==> config.mk <==
export PLATFORM = ihp-sg13g2
export DESIGN_NAME = melody_player
export DESIGN_NICKNAME = d
export VERILOG_FILES = /design/src/rtl/audio_pkg.sv /design/src/rtl/melody_rom.sv /design/src/rtl/melody_player.sv
export SDC_FILE = /design/constraint.sdc
export NUM_CORES = 1
export LEC_CHECK = 0
export ABC_CLOCK_PERIOD_IN_PS = 2260
export BUFFER_PORTS_ARGS = -buffer_cell sg13g2_buf_4
export CORE_MARGIN = 18
export CORE_UTILIZATION = 58
export CTS_CLUSTER_DIAMETER = 150
export DETAILED_ROUTE_END_ITERATION = 10
export PLACE_DENSITY = 0.79
export SETUP_SLACK_MARGIN = 0.3
export SKIP_LAST_GASP = 1
export SYNTH_ARGS = -nofsm -noshare
export SYNTH_HDL_FRONTEND = slang
export SYNTH_HIERARCHICAL = 1
export SYNTH_SLANG_ARGS = --single-unit
export TNS_END_PERCENT = 5
==> constraint.sdc <==
create_clock -name clk -period 2.26 [get_ports clk]
set_input_delay 0.452 -clock clk [delete_from_list [all_inputs] [get_ports clk]]
set_output_delay 0.452 -clock clk [all_outputs]
set_load 0.01 [all_outputs]
==> src/rtl/audio_pkg.sv <==
// Shared types and default note constants for the melody player.
// Provides the player FSM state enum, half-period constants for common
// pitches at a 100 MHz clock, and a default 8-entry note table packed as
// {half[19:0], beats[3:0]} per entry, entry 0 in the least significant bits.
package audio_pkg;

  typedef enum logic [1:0] {
    ST_IDLE,
    ST_TONE,
    ST_GAP,
    ST_DONE
  } state_t;

  localparam int unsigned DEF_HALF_W = 20;
  localparam int unsigned DEF_BEAT_W = 4;
  localparam int unsigned DEF_ENTRY_W = DEF_HALF_W + DEF_BEAT_W;

  // Half periods in clk cycles at 100 MHz: 100e6 / (2 * f)
  localparam logic [DEF_HALF_W-1:0] HALF_REST = 20'd0;
  localparam logic [DEF_HALF_W-1:0] HALF_A4   = 20'd113_636;
  localparam logic [DEF_HALF_W-1:0] HALF_C5   = 20'd95_556;
  localparam logic [DEF_HALF_W-1:0] HALF_E5   = 20'd75_843;
  localparam logic [DEF_HALF_W-1:0] HALF_G5   = 20'd63_776;

  localparam logic [8*DEF_ENTRY_W-1:0] DEFAULT_TABLE = {
    HALF_REST, 4'd0,   // 7: end marker
    HALF_A4,   4'd2,   // 6
    HALF_G5,   4'd1,   // 5
    HALF_REST, 4'd1,   // 4: rest
    HALF_G5,   4'd2,   // 3
    HALF_E5,   4'd1,   // 2
    HALF_C5,   4'd1,   // 1
    HALF_A4,   4'd2    // 0
  };

endpackage

==> src/rtl/melody_rom.sv <==
// Combinational note table lookup.
// Ports:
//   idx       - index of the current entry
//   nxt_idx   - index of the following entry
//   half      - half period of entry idx (0 = rest)
//   beats     - beat count of entry idx (0 = end marker)
//   nxt_beats - beat count of entry nxt_idx
// Indices beyond the table read as all-zero, i.e. an end marker.
module melody_rom #(
  parameter int unsigned NOTE_COUNT = 8,
  parameter int unsigned HALF_W     = 20,
  parameter int unsigned BEAT_W     = 4,
  parameter int unsigned IDX_W      = 3,
  parameter logic [NOTE_COUNT*(HALF_W+BEAT_W)-1:0] NOTE_TABLE = '0
) (
  input  logic [IDX_W-1:0]  idx,
  input  logic [IDX_W-1:0]  nxt_idx,
  output logic [HALF_W-1:0] half,
  output logic [BEAT_W-1:0] beats,
  output logic [BEAT_W-1:0] nxt_beats
);

  localparam int unsigned ENTRY_W = HALF_W + BEAT_W;

  always_comb begin
    half      = '0;
    beats     = '0;
    nxt_beats = '0;
    for (int unsigned i = 0; i < NOTE_COUNT; i++) begin
      if (idx == IDX_W'(i)) begin
        {half, beats} = NOTE_TABLE[i*ENTRY_W +: ENTRY_W];
      end
      if (nxt_idx == IDX_W'(i)) begin
        nxt_beats = NOTE_TABLE[i*ENTRY_W +: BEAT_W];
      end
    end
  end

endmodule

==> src/rtl/melody_player.sv <==
// Tone sequencer: plays a note table as a square wave on speaker.
// Ports:
//   clk         - system clock
//   rst         - synchronous active-high reset
//   enable      - level-sensitive play request; low returns to IDLE
//   repeat_mode - 1 loops the melody, 0 plays once
//   speaker     - registered square-wave output
//   playing     - high while in TONE or GAP
//   note_idx    - index of the current table entry
//   done        - one-cycle pulse when a play-once melody finishes
module melody_player
  import audio_pkg::*;
#(
  parameter int unsigned NOTE_COUNT  = 8,
  parameter int unsigned HALF_W      = 20,
  parameter int unsigned BEAT_W      = 4,
  parameter int unsigned BEAT_CYCLES = 25_000_000,
  parameter int unsigned GAP_CYCLES  = 1_000_000,
  parameter logic [NOTE_COUNT*(HALF_W+BEAT_W)-1:0] NOTE_TABLE = DEFAULT_TABLE,
  localparam int unsigned IDX_W = (NOTE_COUNT > 1) ? $clog2(NOTE_COUNT) : 1
) (
  input  logic             clk,
  input  logic             rst,
  input  logic             enable,
  input  logic             repeat_mode,
  output logic             speaker,
  output logic             playing,
  output logic [IDX_W-1:0] note_idx,
  output logic             done
);

  localparam longint unsigned DUR_MAX = ((longint'(1) << BEAT_W) - 1) * BEAT_CYCLES;
  localparam int unsigned DUR_W = $clog2(DUR_MAX + 1);
  localparam int unsigned GAP_W = (GAP_CYCLES > 0) ? $clog2(GAP_CYCLES + 1) : 1;

  state_t            state, state_n;
  logic [IDX_W-1:0]  idx, idx_n, nxt_idx;
  logic [HALF_W-1:0] div, div_n;
  logic [DUR_W-1:0]  dur, dur_n, dur_last;
  logic [GAP_W-1:0]  gap, gap_n;
  logic              spk, spk_n;
  logic              done_q, done_n;
  logic              advance;
  logic              is_last;

  logic [HALF_W-1:0] cur_half;
  logic [BEAT_W-1:0] cur_beats, nxt_beats;

  assign nxt_idx = idx + IDX_W'(1);
  assign is_last = (idx == IDX_W'(NOTE_COUNT - 1));

  melody_rom #(
    .NOTE_COUNT (NOTE_COUNT),
    .HALF_W     (HALF_W),
    .BEAT_W     (BEAT_W),
    .IDX_W      (IDX_W),
    .NOTE_TABLE (NOTE_TABLE)
  ) u_rom (
    .idx       (idx),
    .nxt_idx   (nxt_idx),
    .half      (cur_half),
    .beats     (cur_beats),
    .nxt_beats (nxt_beats)
  );

  // Last TONE cycle of the current note; never evaluated with beats = 0.
  assign dur_last = DUR_W'(cur_beats) * DUR_W'(BEAT_CYCLES) - DUR_W'(1);

  always_ff @(posedge clk) begin
    if (rst) begin
      state  <= ST_IDLE;
      idx    <= '0;
      div    <= '0;
      dur    <= '0;
      gap    <= '0;
      spk    <= 1'b0;
      done_q <= 1'b0;
    end else begin
      state  <= state_n;
      idx    <= idx_n;
      div    <= div_n;
      dur    <= dur_n;
      gap    <= gap_n;
      spk    <= spk_n;
      done_q <= done_n;
    end
  end

  always_comb begin
    state_n = state;
    idx_n   = idx;
    div_n   = div;
    dur_n   = dur;
    gap_n   = gap;
    spk_n   = spk;
    done_n  = 1'b0;
    advance = 1'b0;

    if (!enable) begin
      state_n = ST_IDLE;
      idx_n   = '0;
      div_n   = '0;
      dur_n   = '0;
      gap_n   = '0;
      spk_n   = 1'b0;
    end else begin
      case (state)
        ST_IDLE: begin
          idx_n = '0;
          div_n = '0;
          dur_n = '0;
          gap_n = '0;
          spk_n = 1'b0;
          // idx is 0 here, so cur_beats is entry 0
          if (cur_beats == '0) begin
            state_n = ST_DONE;
            done_n  = 1'b1;
          end else begin
            state_n = ST_TONE;
          end
        end
        ST_TONE: begin
          if (dur == dur_last) begin
            spk_n = 1'b0;
            div_n = '0;
            dur_n = '0;
            gap_n = '0;
            if (GAP_CYCLES == 0) advance = 1'b1;
            else state_n = ST_GAP;
          end else begin
            dur_n = dur + 1'b1;
            if (cur_half != '0) begin
              if (div == cur_half - 1'b1) begin
                div_n = '0;
                spk_n = ~spk;
              end else begin
                div_n = div + 1'b1;
              end
            end
          end
        end
        ST_GAP: begin
          if (gap == GAP_W'(GAP_CYCLES - 1)) advance = 1'b1;
          else gap_n = gap + 1'b1;
        end
        ST_DONE: ;
        default: state_n = ST_IDLE;
      endcase
    end

    // Shared next-note step, reached from the end of GAP or directly from TONE
    // when there is no gap, so the next TONE starts with no dead cycle.
    if (advance) begin
      div_n = '0;
      dur_n = '0;
      gap_n = '0;
      spk_n = 1'b0;
      if (!is_last && nxt_beats != '0) begin
        idx_n   = nxt_idx;
        state_n = ST_TONE;
      end else if (repeat_mode) begin
        idx_n   = '0;
        state_n = ST_TONE;
      end else begin
        state_n = ST_DONE;
        done_n  = 1'b1;
      end
    end
  end

  assign speaker  = spk;
  assign playing  = (state == ST_TONE) || (state == ST_GAP);
  assign note_idx = idx;
  assign done     = done_q;

endmodule

==> flow_summary.toml, run 1 <==
[route]
initialDrtViolationCount = 506
wl_per_cell_um = 22.2
wl_um = 21100
vias = 6065
metal3_length_um = 8160
first_pass_iters = 5
drc_errors = 0
detail-route-antenna-nets = 0
drt-metal2-wl_um = 11100
viasPerCell = 6.36
wl_metal4_um = 1850

[setup_path]
critPathMaxFanout = 5
reg2reg_to = "div[9]"
cpPeakStageDelay_ns = 0.25
critPathArrivalTime_ns = 2.48
required_ns = 2.48
r2r_slack_ns = 0.004
r2r.worst_path.cells = 13
rr_startpoint = "note_idx[1]"
critical_path_class = "register to register"
path_buf_inv = 2
critical_path.slowest_cell = "or4_1"
crit_path_start = "note_idx[1]"
crit_path_end_kind = "register"
crit_chain = "xor2_1 > xnor2_1 > nor4_2 > nand3_1 > or3_1 > mux2_1 > nand3b_1 > or4_1 > nor2b_2 > o21ai_1 > buf_8 > buf_1 > a21oi_1"
crit_family = "simple AND/OR/NAND/NOR gates"
cp-start-kind = "register"

[power]
p_leak_uw = 0.450
peakVddDrop_mv = 4.69
power_density_nw_per_um2 = 235
fin_total_pwr_uw = 2920

[timing]
post-route-period-util_pct = 99.8
fin_skew_ns = 0.0117
relSlewSlack_pct = 88.2
drv_fanout = 1
fmaxAchievable_mhz = 443
finalSetupViolCount = 0
final.setup.tns_ns = 0
setup_ws_ns = 0.00415
period_needed_ns = 2.26
tightest_slew_ns = 0.296
rsz0062_at_grt = "true"
finalHoldViolCount = 0
slew_violations = 0

[grt]
antenna_found_initial = 0
grt.busiest_layer = "Metal2"
grt_pass1_wl_um = 34600
grtUsagemetal3_pct = 13.0
grt_util_metal4_pct = 0.478
grt_pass1_vias = 5695
grt_max_degree = 31
overflow = 0
grt_usage_pct = 9.60
grtUsagemetal2_pct = 26.7

[place]
preCtsSetupSlack_ns = -0.0825
dp_hpwl_um = 16000
io_buffers = 9
gp_congestion = 0.482

[logic_synthesis]
synth.ff_latch_count = 76
ys_seq_area_share_pct = 34.0
postSynthCellCount = 803
yosys_warnings = 4
synth_cell_types = 37
synth_area_um2 = 10900
syn_avg_cell_area_um2 = 13.6

[cells_and_area]
diodes = 0
area_delta_synth_final_pct = 13.5
nets = 944
drive_above_1_share_pct = 8.92

[worst_hold_path]
hold_depth = 2
hp-start = "rst"
hold_path_class = "primary input to register"
min_to = "note_idx[2]"

[floorplanning]
chipWidth_um = 173
rows = 36
start_util_pct = 58.8
core_um2 = 18600
tapcell.inserted = 0
die_y_um = 173
dieArea_um2 = 30100
ioPinCount = 10

[clocking]
clkTransAtPathRegs_ns = 0.03
cts_buffers = 17
htree_levels = 4
clock-root-buffer = "buf_4"
clock_sinks = 76
cts_buffer_depth = 2
clock_latency_ns = 0.35
tritoncts = "done"

[outcome]
outcome = "complete, but fails checks"
violations = "fanout limit"

[job]
cap_violations = 0
==> layout make-up <==
type | count | area (um^2)
Multi-Input combinational cell | 599 | 6190
Fill cell | 911 | 6190
Sequential cell | 76 | 3730
Timing Repair Buffer | 115 | 1150
Tie cell | 85 | 617
Clock buffer | 28 | 472
Inverter | 46 | 250
Clock inverter | 4 | 21.8
==> power breakdown <==
group,switching [uW],internal (uW)
Combinational,74.6,37.8
Sequential,2.56,1820
Clock,386,594
Total,463,2450
==> synthesized netlist by cell type <==
master    number  share of area (%)
o21ai_1      101                8.4
dfrbpq_1      76                 34
a21oi_1       69                5.7
nor2_1        54                3.6
nand2_1       52                3.4
buf_1         46                3.0
inv_1         46                2.3
or3_1         41                4.8
nand3_1       38                3.1
nand4_1       29                2.9
xnor2_1       25                3.3
xor2_1        21                2.8
nand2b_1      20                1.7
nor3_1        20                1.7
and2_1        18                1.5
buf_2         16                1.3
nor2b_1       13                1.1
or2_1         13                1.1
a221oi_1      10                1.3
nor4_1        10               0.99
or4_1         10                1.3
buf_4          9                1.2
and4_1         8                1.1
buf_8          8                1.7
nand3b_1       8               0.93
a21o_1         7               0.81
and3_1         7               0.81
mux2_1         7                1.2
a22oi_1        6               0.59
nor4_2         6                1.2
nor2_2         2               0.20
nor3_2         2               0.30
buf_16         1               0.41
nor2b_2        1               0.12
or2_2          1              0.099
tiehi          1              0.066
tielo          1              0.066
==> registers in the layout, summed over array words and instances (netlist names) <==
register	flops
gap	20
done	1
note_idx	3
speaker	1
div	20
dur	29
state	2
==> layer usage <==
layer	part of all wire, %	vias to the layer above
Metal1	-	3053
Metal2	52	2687
Metal3	39	322
Metal4	8.8	3
Metal5	0.057	-
==> cell usage in the layout (no fill, tap or decap), types with 21 or more instances in the layout <==
cell and count:
o21ai_1 101, buf_1 86, tiehi 76, dfrbpq_1 73, a21oi_1 65, nand2_1 52, nor2_1 51, inv_1 50
or3_1 41, nand3_1 38, nand4_1 29, xnor2_1 25, buf_8 23, xor2_1 21
==> worst max path at each step <==
stage,end,cells past startpoint
finish,div[9],13
global placement,div[6],15
CTS,gap[2],16
detailed placement,div[6],14
global route,div[14],19
floorplan,dur[9],16
==> cell families after synthesis <==
group | after synthesis | share of synthesized area (%)
and+or+nand+nor | 353 | 31.8
AOI/OAI and AO/OA | 193 | 16.8
buffers and inverters | 126 | 9.99
DFF | 76 | 34.0
xor gates and xnor gates | 46 | 6.10
muxes | 7 | 1.16
other | 2 | 0.133
==> through the flow <==
step | hold slack, ns | instances | util (%) | instance area, um^2
after floorplan | 0.281 | 886 | - | 11600
after global placement | 0.297 | 883 | 61.8 | 11500
after detailed placement | 0.309 | 883 | 61.8 | 11500
after CTS | 0.228 | 945 | 66.3 | 12300
after global routing | 0.218 | 953 | 66.8 | 12400
final | 0.252 | 953 | 66.8 | 12400
==> timing repair <==
item                       in CTS  in global routing
setup endpoints to repair      64                 74
hold buffers                    0                  0
setup buffers                  30                  8
gates resized for setup        26                  6
pin swaps                      27                 14
Power figures use the tool's default switching activity.
==> inputs of run 2 (changes only) <==
Settings changed: ABC_CLOCK_PERIOD_IN_PS 2260 to 1990.
Clock period 2.26 ns to 1.99 ns, I/O delays scaled along.
==> run 2 against run 1 <==
  * The flow finishes with violations (fanout limit, setup timing)
  * Wire length rose by 1.5%
  * Non-clock buffer count up 34
  * Fmax decreased by 1.9%
  * Critical path depth up 2
  * Global-route usage hardly changed
  * Cell count up 3.6%
  * Flip-flop and latch count stayed put
  * Combinational power up 13%
  * Total power up 14%
  * Largest power group unchanged
==> flow_summary.toml, run 2 (synthesis results as in run 1) <==
[clocking]
cts_buffers = 17
clkTransAtPathRegs_ns = 0.04
clock_latency_ns = 0.34
clock-root-buffer = "buf_4"
cts_buffer_depth = 2
clock_sinks = 76
htree_levels = 4
cts_hold_buf = 0
tritoncts = "done"

[cells_and_area]
reg_top3 = "dur: 29 flops, div: 20 flops, gap: 20 flops"
final_common_cell = "buf_1"
nets = 978
post-route-cell-area_um2 = 12700
largest_reg_flops = 29
area_delta_synth_final_pct = 15.6
layout_common_cells = "buf_1 (110), o21ai_1 (101), tiehi (76)"
diodes = 0
regMostFlops = "dur"
n_fill_cell = 924
drive_above_1_share_pct = 9.32

[timing]
finalHoldViolCount = 0
drv_fanout = 1
fin_skew_ns = 0.00644
slew_violations = 0
hold_ws_ns = 0.197
period_needed_ns = 2.30
tightest_slew_ns = 0.252
finalSetupViolCount = 65
fmaxAchievable_mhz = 435
final.setup.tns_ns = -14.85
relSlewSlack_pct = 89.9
setup_ws_ns = -0.310
rsz0062_at_grt = "true"
post-route-period-util_pct = 116

[floorplanning]
start_util_pct = 58.8
rows = 36
tapcell.inserted = 0
dieArea_um2 = 30100
ioPinCount = 10
core_um2 = 18600
chipWidth_um = 173
die_y_um = 173

[route]
metal3_length_um = 8550
first_pass_iters = 5
viasPerCell = 6.34
top_layer = "Metal5"
wl_per_cell_um = 21.7
initialDrtViolationCount = 443
wl_metal4_um = 1380
vias = 6253
detail-route-antenna-nets = 0
wl_um = 21400
drc_errors = 0
drt-metal2-wl_um = 11500

[setup_path]
cp-start-kind = "register"
critPathMaxFanout = 7
required_ns = 2.21
crit_path_end_kind = "register"
critical_path_class = "register to register"
rr_startpoint = "note_idx[2]"
r2r.worst_path.cells = 15
reg2reg_to = "speaker"
critPathArrivalTime_ns = 2.52
r2r_slack_ns = -0.31

[place]
dp_hpwl_um = 16300
gp_congestion = 0.486
dpl_cell_area_um2 = 12000
io_buffers = 9

[job]
cap_violations = 0

[power]
power_density_nw_per_um2 = 262
fin_total_pwr_uw = 3320
peakVddDrop_mv = 5.15
p_leak_uw = 0.436

[grt]
overflow = 0
grt_pass1_wl_um = 35100
grt_usage_pct = 9.61
antenna_found_initial = 0
grt_max_degree = 31
grt_pass1_vias = 5776

[worst_hold_path]
hp-start = "rst"
hold_path_class = "primary input to register"
hold_depth = 2
min_to = "note_idx[1]"

[outcome]
violations = "fanout limit, setup timing"
outcome = "complete, but fails checks"
run 2: cell count changes in the layout (fill, tap and decap cells not counted):
cell,delta
nand2_1,-1
buf_2,+6
a21oi_2,-3
buf_16,-2
buf_4,+4
nand2_2,+1
buf_1,+24
a21oi_1,+3
mux2_1,+1
mux2_2,-1
buf_8,+2
run 2: where the power goes:
group	switching [uW]	total, uW	internal (uW)
logic	85.4	128	42.5
registers	1.55	2070	2070
clock network	446	1120	674
total	533	3320	2780
run 2: stage by stage:
step                cells  setup WS, ns  util [%]
global placement      939        -0.224      64.2
global route          987        -0.474      68.0
CTS                   982        -0.251      67.6
finish                987        -0.310      68.0
floorplan             886        -0.183         -
detailed placement    939        -0.315      64.2
run 2: per-layer routing:
layer / up-vias / track usage (%)
Metal5: - / 0
Metal4: 2 / 0.0597
Metal3: 292 / 13.5
Metal2: 2846 / 26.4
Metal1: 3113 / -
run 2: area by class of cell:
type                       count  area, um^2  share of cell area [%]
clock buffer                  28         472                    3.73
clock inverter                 4        21.8                   0.172
inverter                      46         250                    1.98
multi-input combinational    599        6180                    48.8
sequential                    76        3730                    29.5
tie                           85         617                    4.87
timing repair buffer         149        1390                    11.0
run 2: how the worst max path moves through the flow:
stage          cells past startpoint  slack [ns]       to   startpoint
6_report                          15       -0.31  speaker  note_idx[2]
5_1_grt                           15       -0.47  speaker  note_idx[2]
4_1_cts                           14       -0.25   gap[4]  note_idx[2]
3_5_place_dp                      13       -0.31  speaker  note_idx[0]
3_3_place_gp                      13       -0.22  speaker  note_idx[0]
2_1_floorplan                     16       -0.18   dur[9]  note_idx[1]
run 2: what timing repair did:
item | in CTS | in global routing
gates resized for setup | 10 | 10
setup endpoints to repair | 70 | 76
setup buffers | 11 | 5
pin swaps | 16 | 14
run 2: critical path, cell delays in order, from the launching register on:
cell and delay, ns:
dfrbpq_2 0.21, xor2_1 0.15, buf_1 0.13, a21oi_2 0.11
nor4_2 0.21, buf_1 0.11, and3_1 0.14, nand4_1 0.13
nand4_1 0.08, nand4_1 0.11, or4_1 0.28, nor2b_2 0.11
o21ai_1 0.10, buf_2 0.12, buf_4 0.13, o21ai_1 0.06
==> inputs of run 3 (changes only) <==
--- a/config.mk
+++ b/config.mk
@@ -16,2 +16,3 @@
 export SKIP_LAST_GASP = 1
+export SLEW_MARGIN = 20
 export SYNTH_ARGS = -nofsm -noshare
==> constraint.sdc (replaced) <==
create_clock -name clk -period 1.99 [get_ports clk]
set_input_delay 0.199 -clock clk [delete_from_list [all_inputs] [get_ports clk]]
set_output_delay 0.199 -clock clk [all_outputs]
set_load 0.01 [all_outputs]
==> run 3 against run 2 <==
  * The flow still finishes with violations (fanout limit, setup timing)
  * First-iteration DRC count up 2.7%
  * Clock skew about the same
  * Clock power about the same
  * Fmax up 0.98%
  * Sequential power about the same
  * Flip-flop and latch count unchanged
  * Die area unchanged
==> flow_summary.toml, run 3 (synthesis results as in run 1) <==
[timing]
period_needed_ns = 2.28
fin_skew_ns = 0.00665
final.setup.tns_ns = -13.94
rsz0062_at_grt = "true"
tightest_slew_ns = 0.253
fmaxAchievable_mhz = 439
setup_ws_ns = -0.288
finalHoldViolCount = 0
finalSetupViolCount = 64
post-route-period-util_pct = 114
drv_fanout = 1
relSlewSlack_pct = 89.9
slew_violations = 0

[clocking]
clock-root-buffer = "buf_4"
tritoncts = "done"
cts_buffers = 17
clock_latency_ns = 0.34
clkTransAtPathRegs_ns = 0.04
clock_sinks = 76
htree_levels = 4
cts_buffer_depth = 2

[power]
peakVddDrop_mv = 5.14
p_leak_uw = 0.436
power_density_nw_per_um2 = 262

[floorplanning]
tapcell.inserted = 0
dieArea_um2 = 30100
die_y_um = 173
core_um2 = 18600
ioPinCount = 10
rows = 36
chipWidth_um = 173
start_util_pct = 58.8

[grt]
grt_max_degree = 31
grt_usage_pct = 9.61
overflow = 0
antenna_found_initial = 0
grt_pass1_wl_um = 35100
grt_pass1_vias = 5778

[cells_and_area]
area_delta_synth_final_pct = 15.8
layout_common_cells = "buf_1 (110), o21ai_1 (101), tiehi (76)"
largest_reg_flops = 29
final_common_cell = "buf_1"
nets = 979
drive_above_1_share_pct = 9.31
post-route-cell-area_um2 = 12700
reg_top3 = "dur: 29 flops, div: 20 flops, gap: 20 flops"
regMostFlops = "dur"
diodes = 0

[route]
drc_errors = 0
metal3_length_um = 8570
detail-route-antenna-nets = 0
initialDrtViolationCount = 455
wl_metal4_um = 1390
vias = 6235
viasPerCell = 6.31
drt-metal2-wl_um = 11500
first_pass_iters = 5
wl_per_cell_um = 21.7
wl_um = 21400

[outcome]
violations = "fanout limit, setup timing"
outcome = "complete, but fails checks"

[place]
io_buffers = 9
dp_hpwl_um = 16300
gp_congestion = 0.486
dpl_cell_area_um2 = 12000

[setup_path]
critical_path_class = "register to register"
critical_path.slowest_cell = "dfrbpq_2"
critPathArrivalTime_ns = 2.47
crit_path_end_kind = "register"
critPathMaxFanout = 8
crit_chain = "nor2_1 > xnor2_1 > buf_8 > buf_1 > nand2b_1 > a21oi_1 > o21ai_1 > a221oi_1 > or4_1 > buf_1 > buf_1 > o21ai_1 > nor2_1 > buf_8 > buf_8 > nand4_1 > o21ai_1"
required_ns = 2.18
cp-start-kind = "register"
cpPeakStageDelay_ns = 0.21

[job]
cap_violations = 0

[worst_hold_path]
hold_path_class = "primary input to register"
run 3: worst paths after layout:
check | startpoint | to | slack [ns] | cells past startpoint
worst max-delay path | note_idx[0] | dur[17] | -0.29 | 17
worst min-delay path | enable | state[0] | 0.12 | 3
worst max register to register | note_idx[0] | dur[17] | -0.29 | 17
worst min register to register | gap[2] | gap[2] | 0.32 | 2
run 3: cell type report:
cell class              instances  area (um^2)
clock buffers                  28          472
multi-input cells             599         6180
tie cells                      85          617
clock inverters                 4         21.8
fillers                       923         5940
flip-flops and latches         76         3730
inverters                      46          250
repair buffers                150         1410
run 3: what timing repair did:
item	4_1_cts	5_1_grt
hold buffers	1	0
setup endpoints to repair	70	75
pin swaps	16	12
resized for setup	10	10
hold endpoints to repair	3	0
setup buffers	11	5
run 3: per-layer routing:
metal	vias up	share of wire (%)	global-route usage (%)
Metal5	-	0.0047	0
Metal4	2	6.5	0.0597
Metal3	283	40	13.5
Metal2	2834	54	26.4
Metal1	3116	-	-
run 3: worst max-delay path: cells and delay by family (launching register included):
family | cells | cell delay [ns]
buf+inv | 6 | 0.57
flops | 1 | 0.21
simple gates | 5 | 0.65
xor+xnor | 1 | 0.13
compound gates | 5 | 0.55
run 3: through the flow:
stage,utilization (%),hold WS (ns),setup WS (ns),power (uW),instances
floorplan,-,0.252,-0.183,2190,886
global placement,64.2,0.298,-0.224,2200,939
detailed placement,64.2,0.308,-0.315,2210,939
CTS,67.7,0.105,-0.251,3330,983
global route,68.1,0.110,-0.456,3410,988
finish,68.1,0.123,-0.288,3320,988
run 3: power by group:
part	internal (uW)	total, uW	switching, uW
registers	2070	2070	1.55
clock network	674	1120	445
logic	43.6	130	86.0
total	2790	3320	533
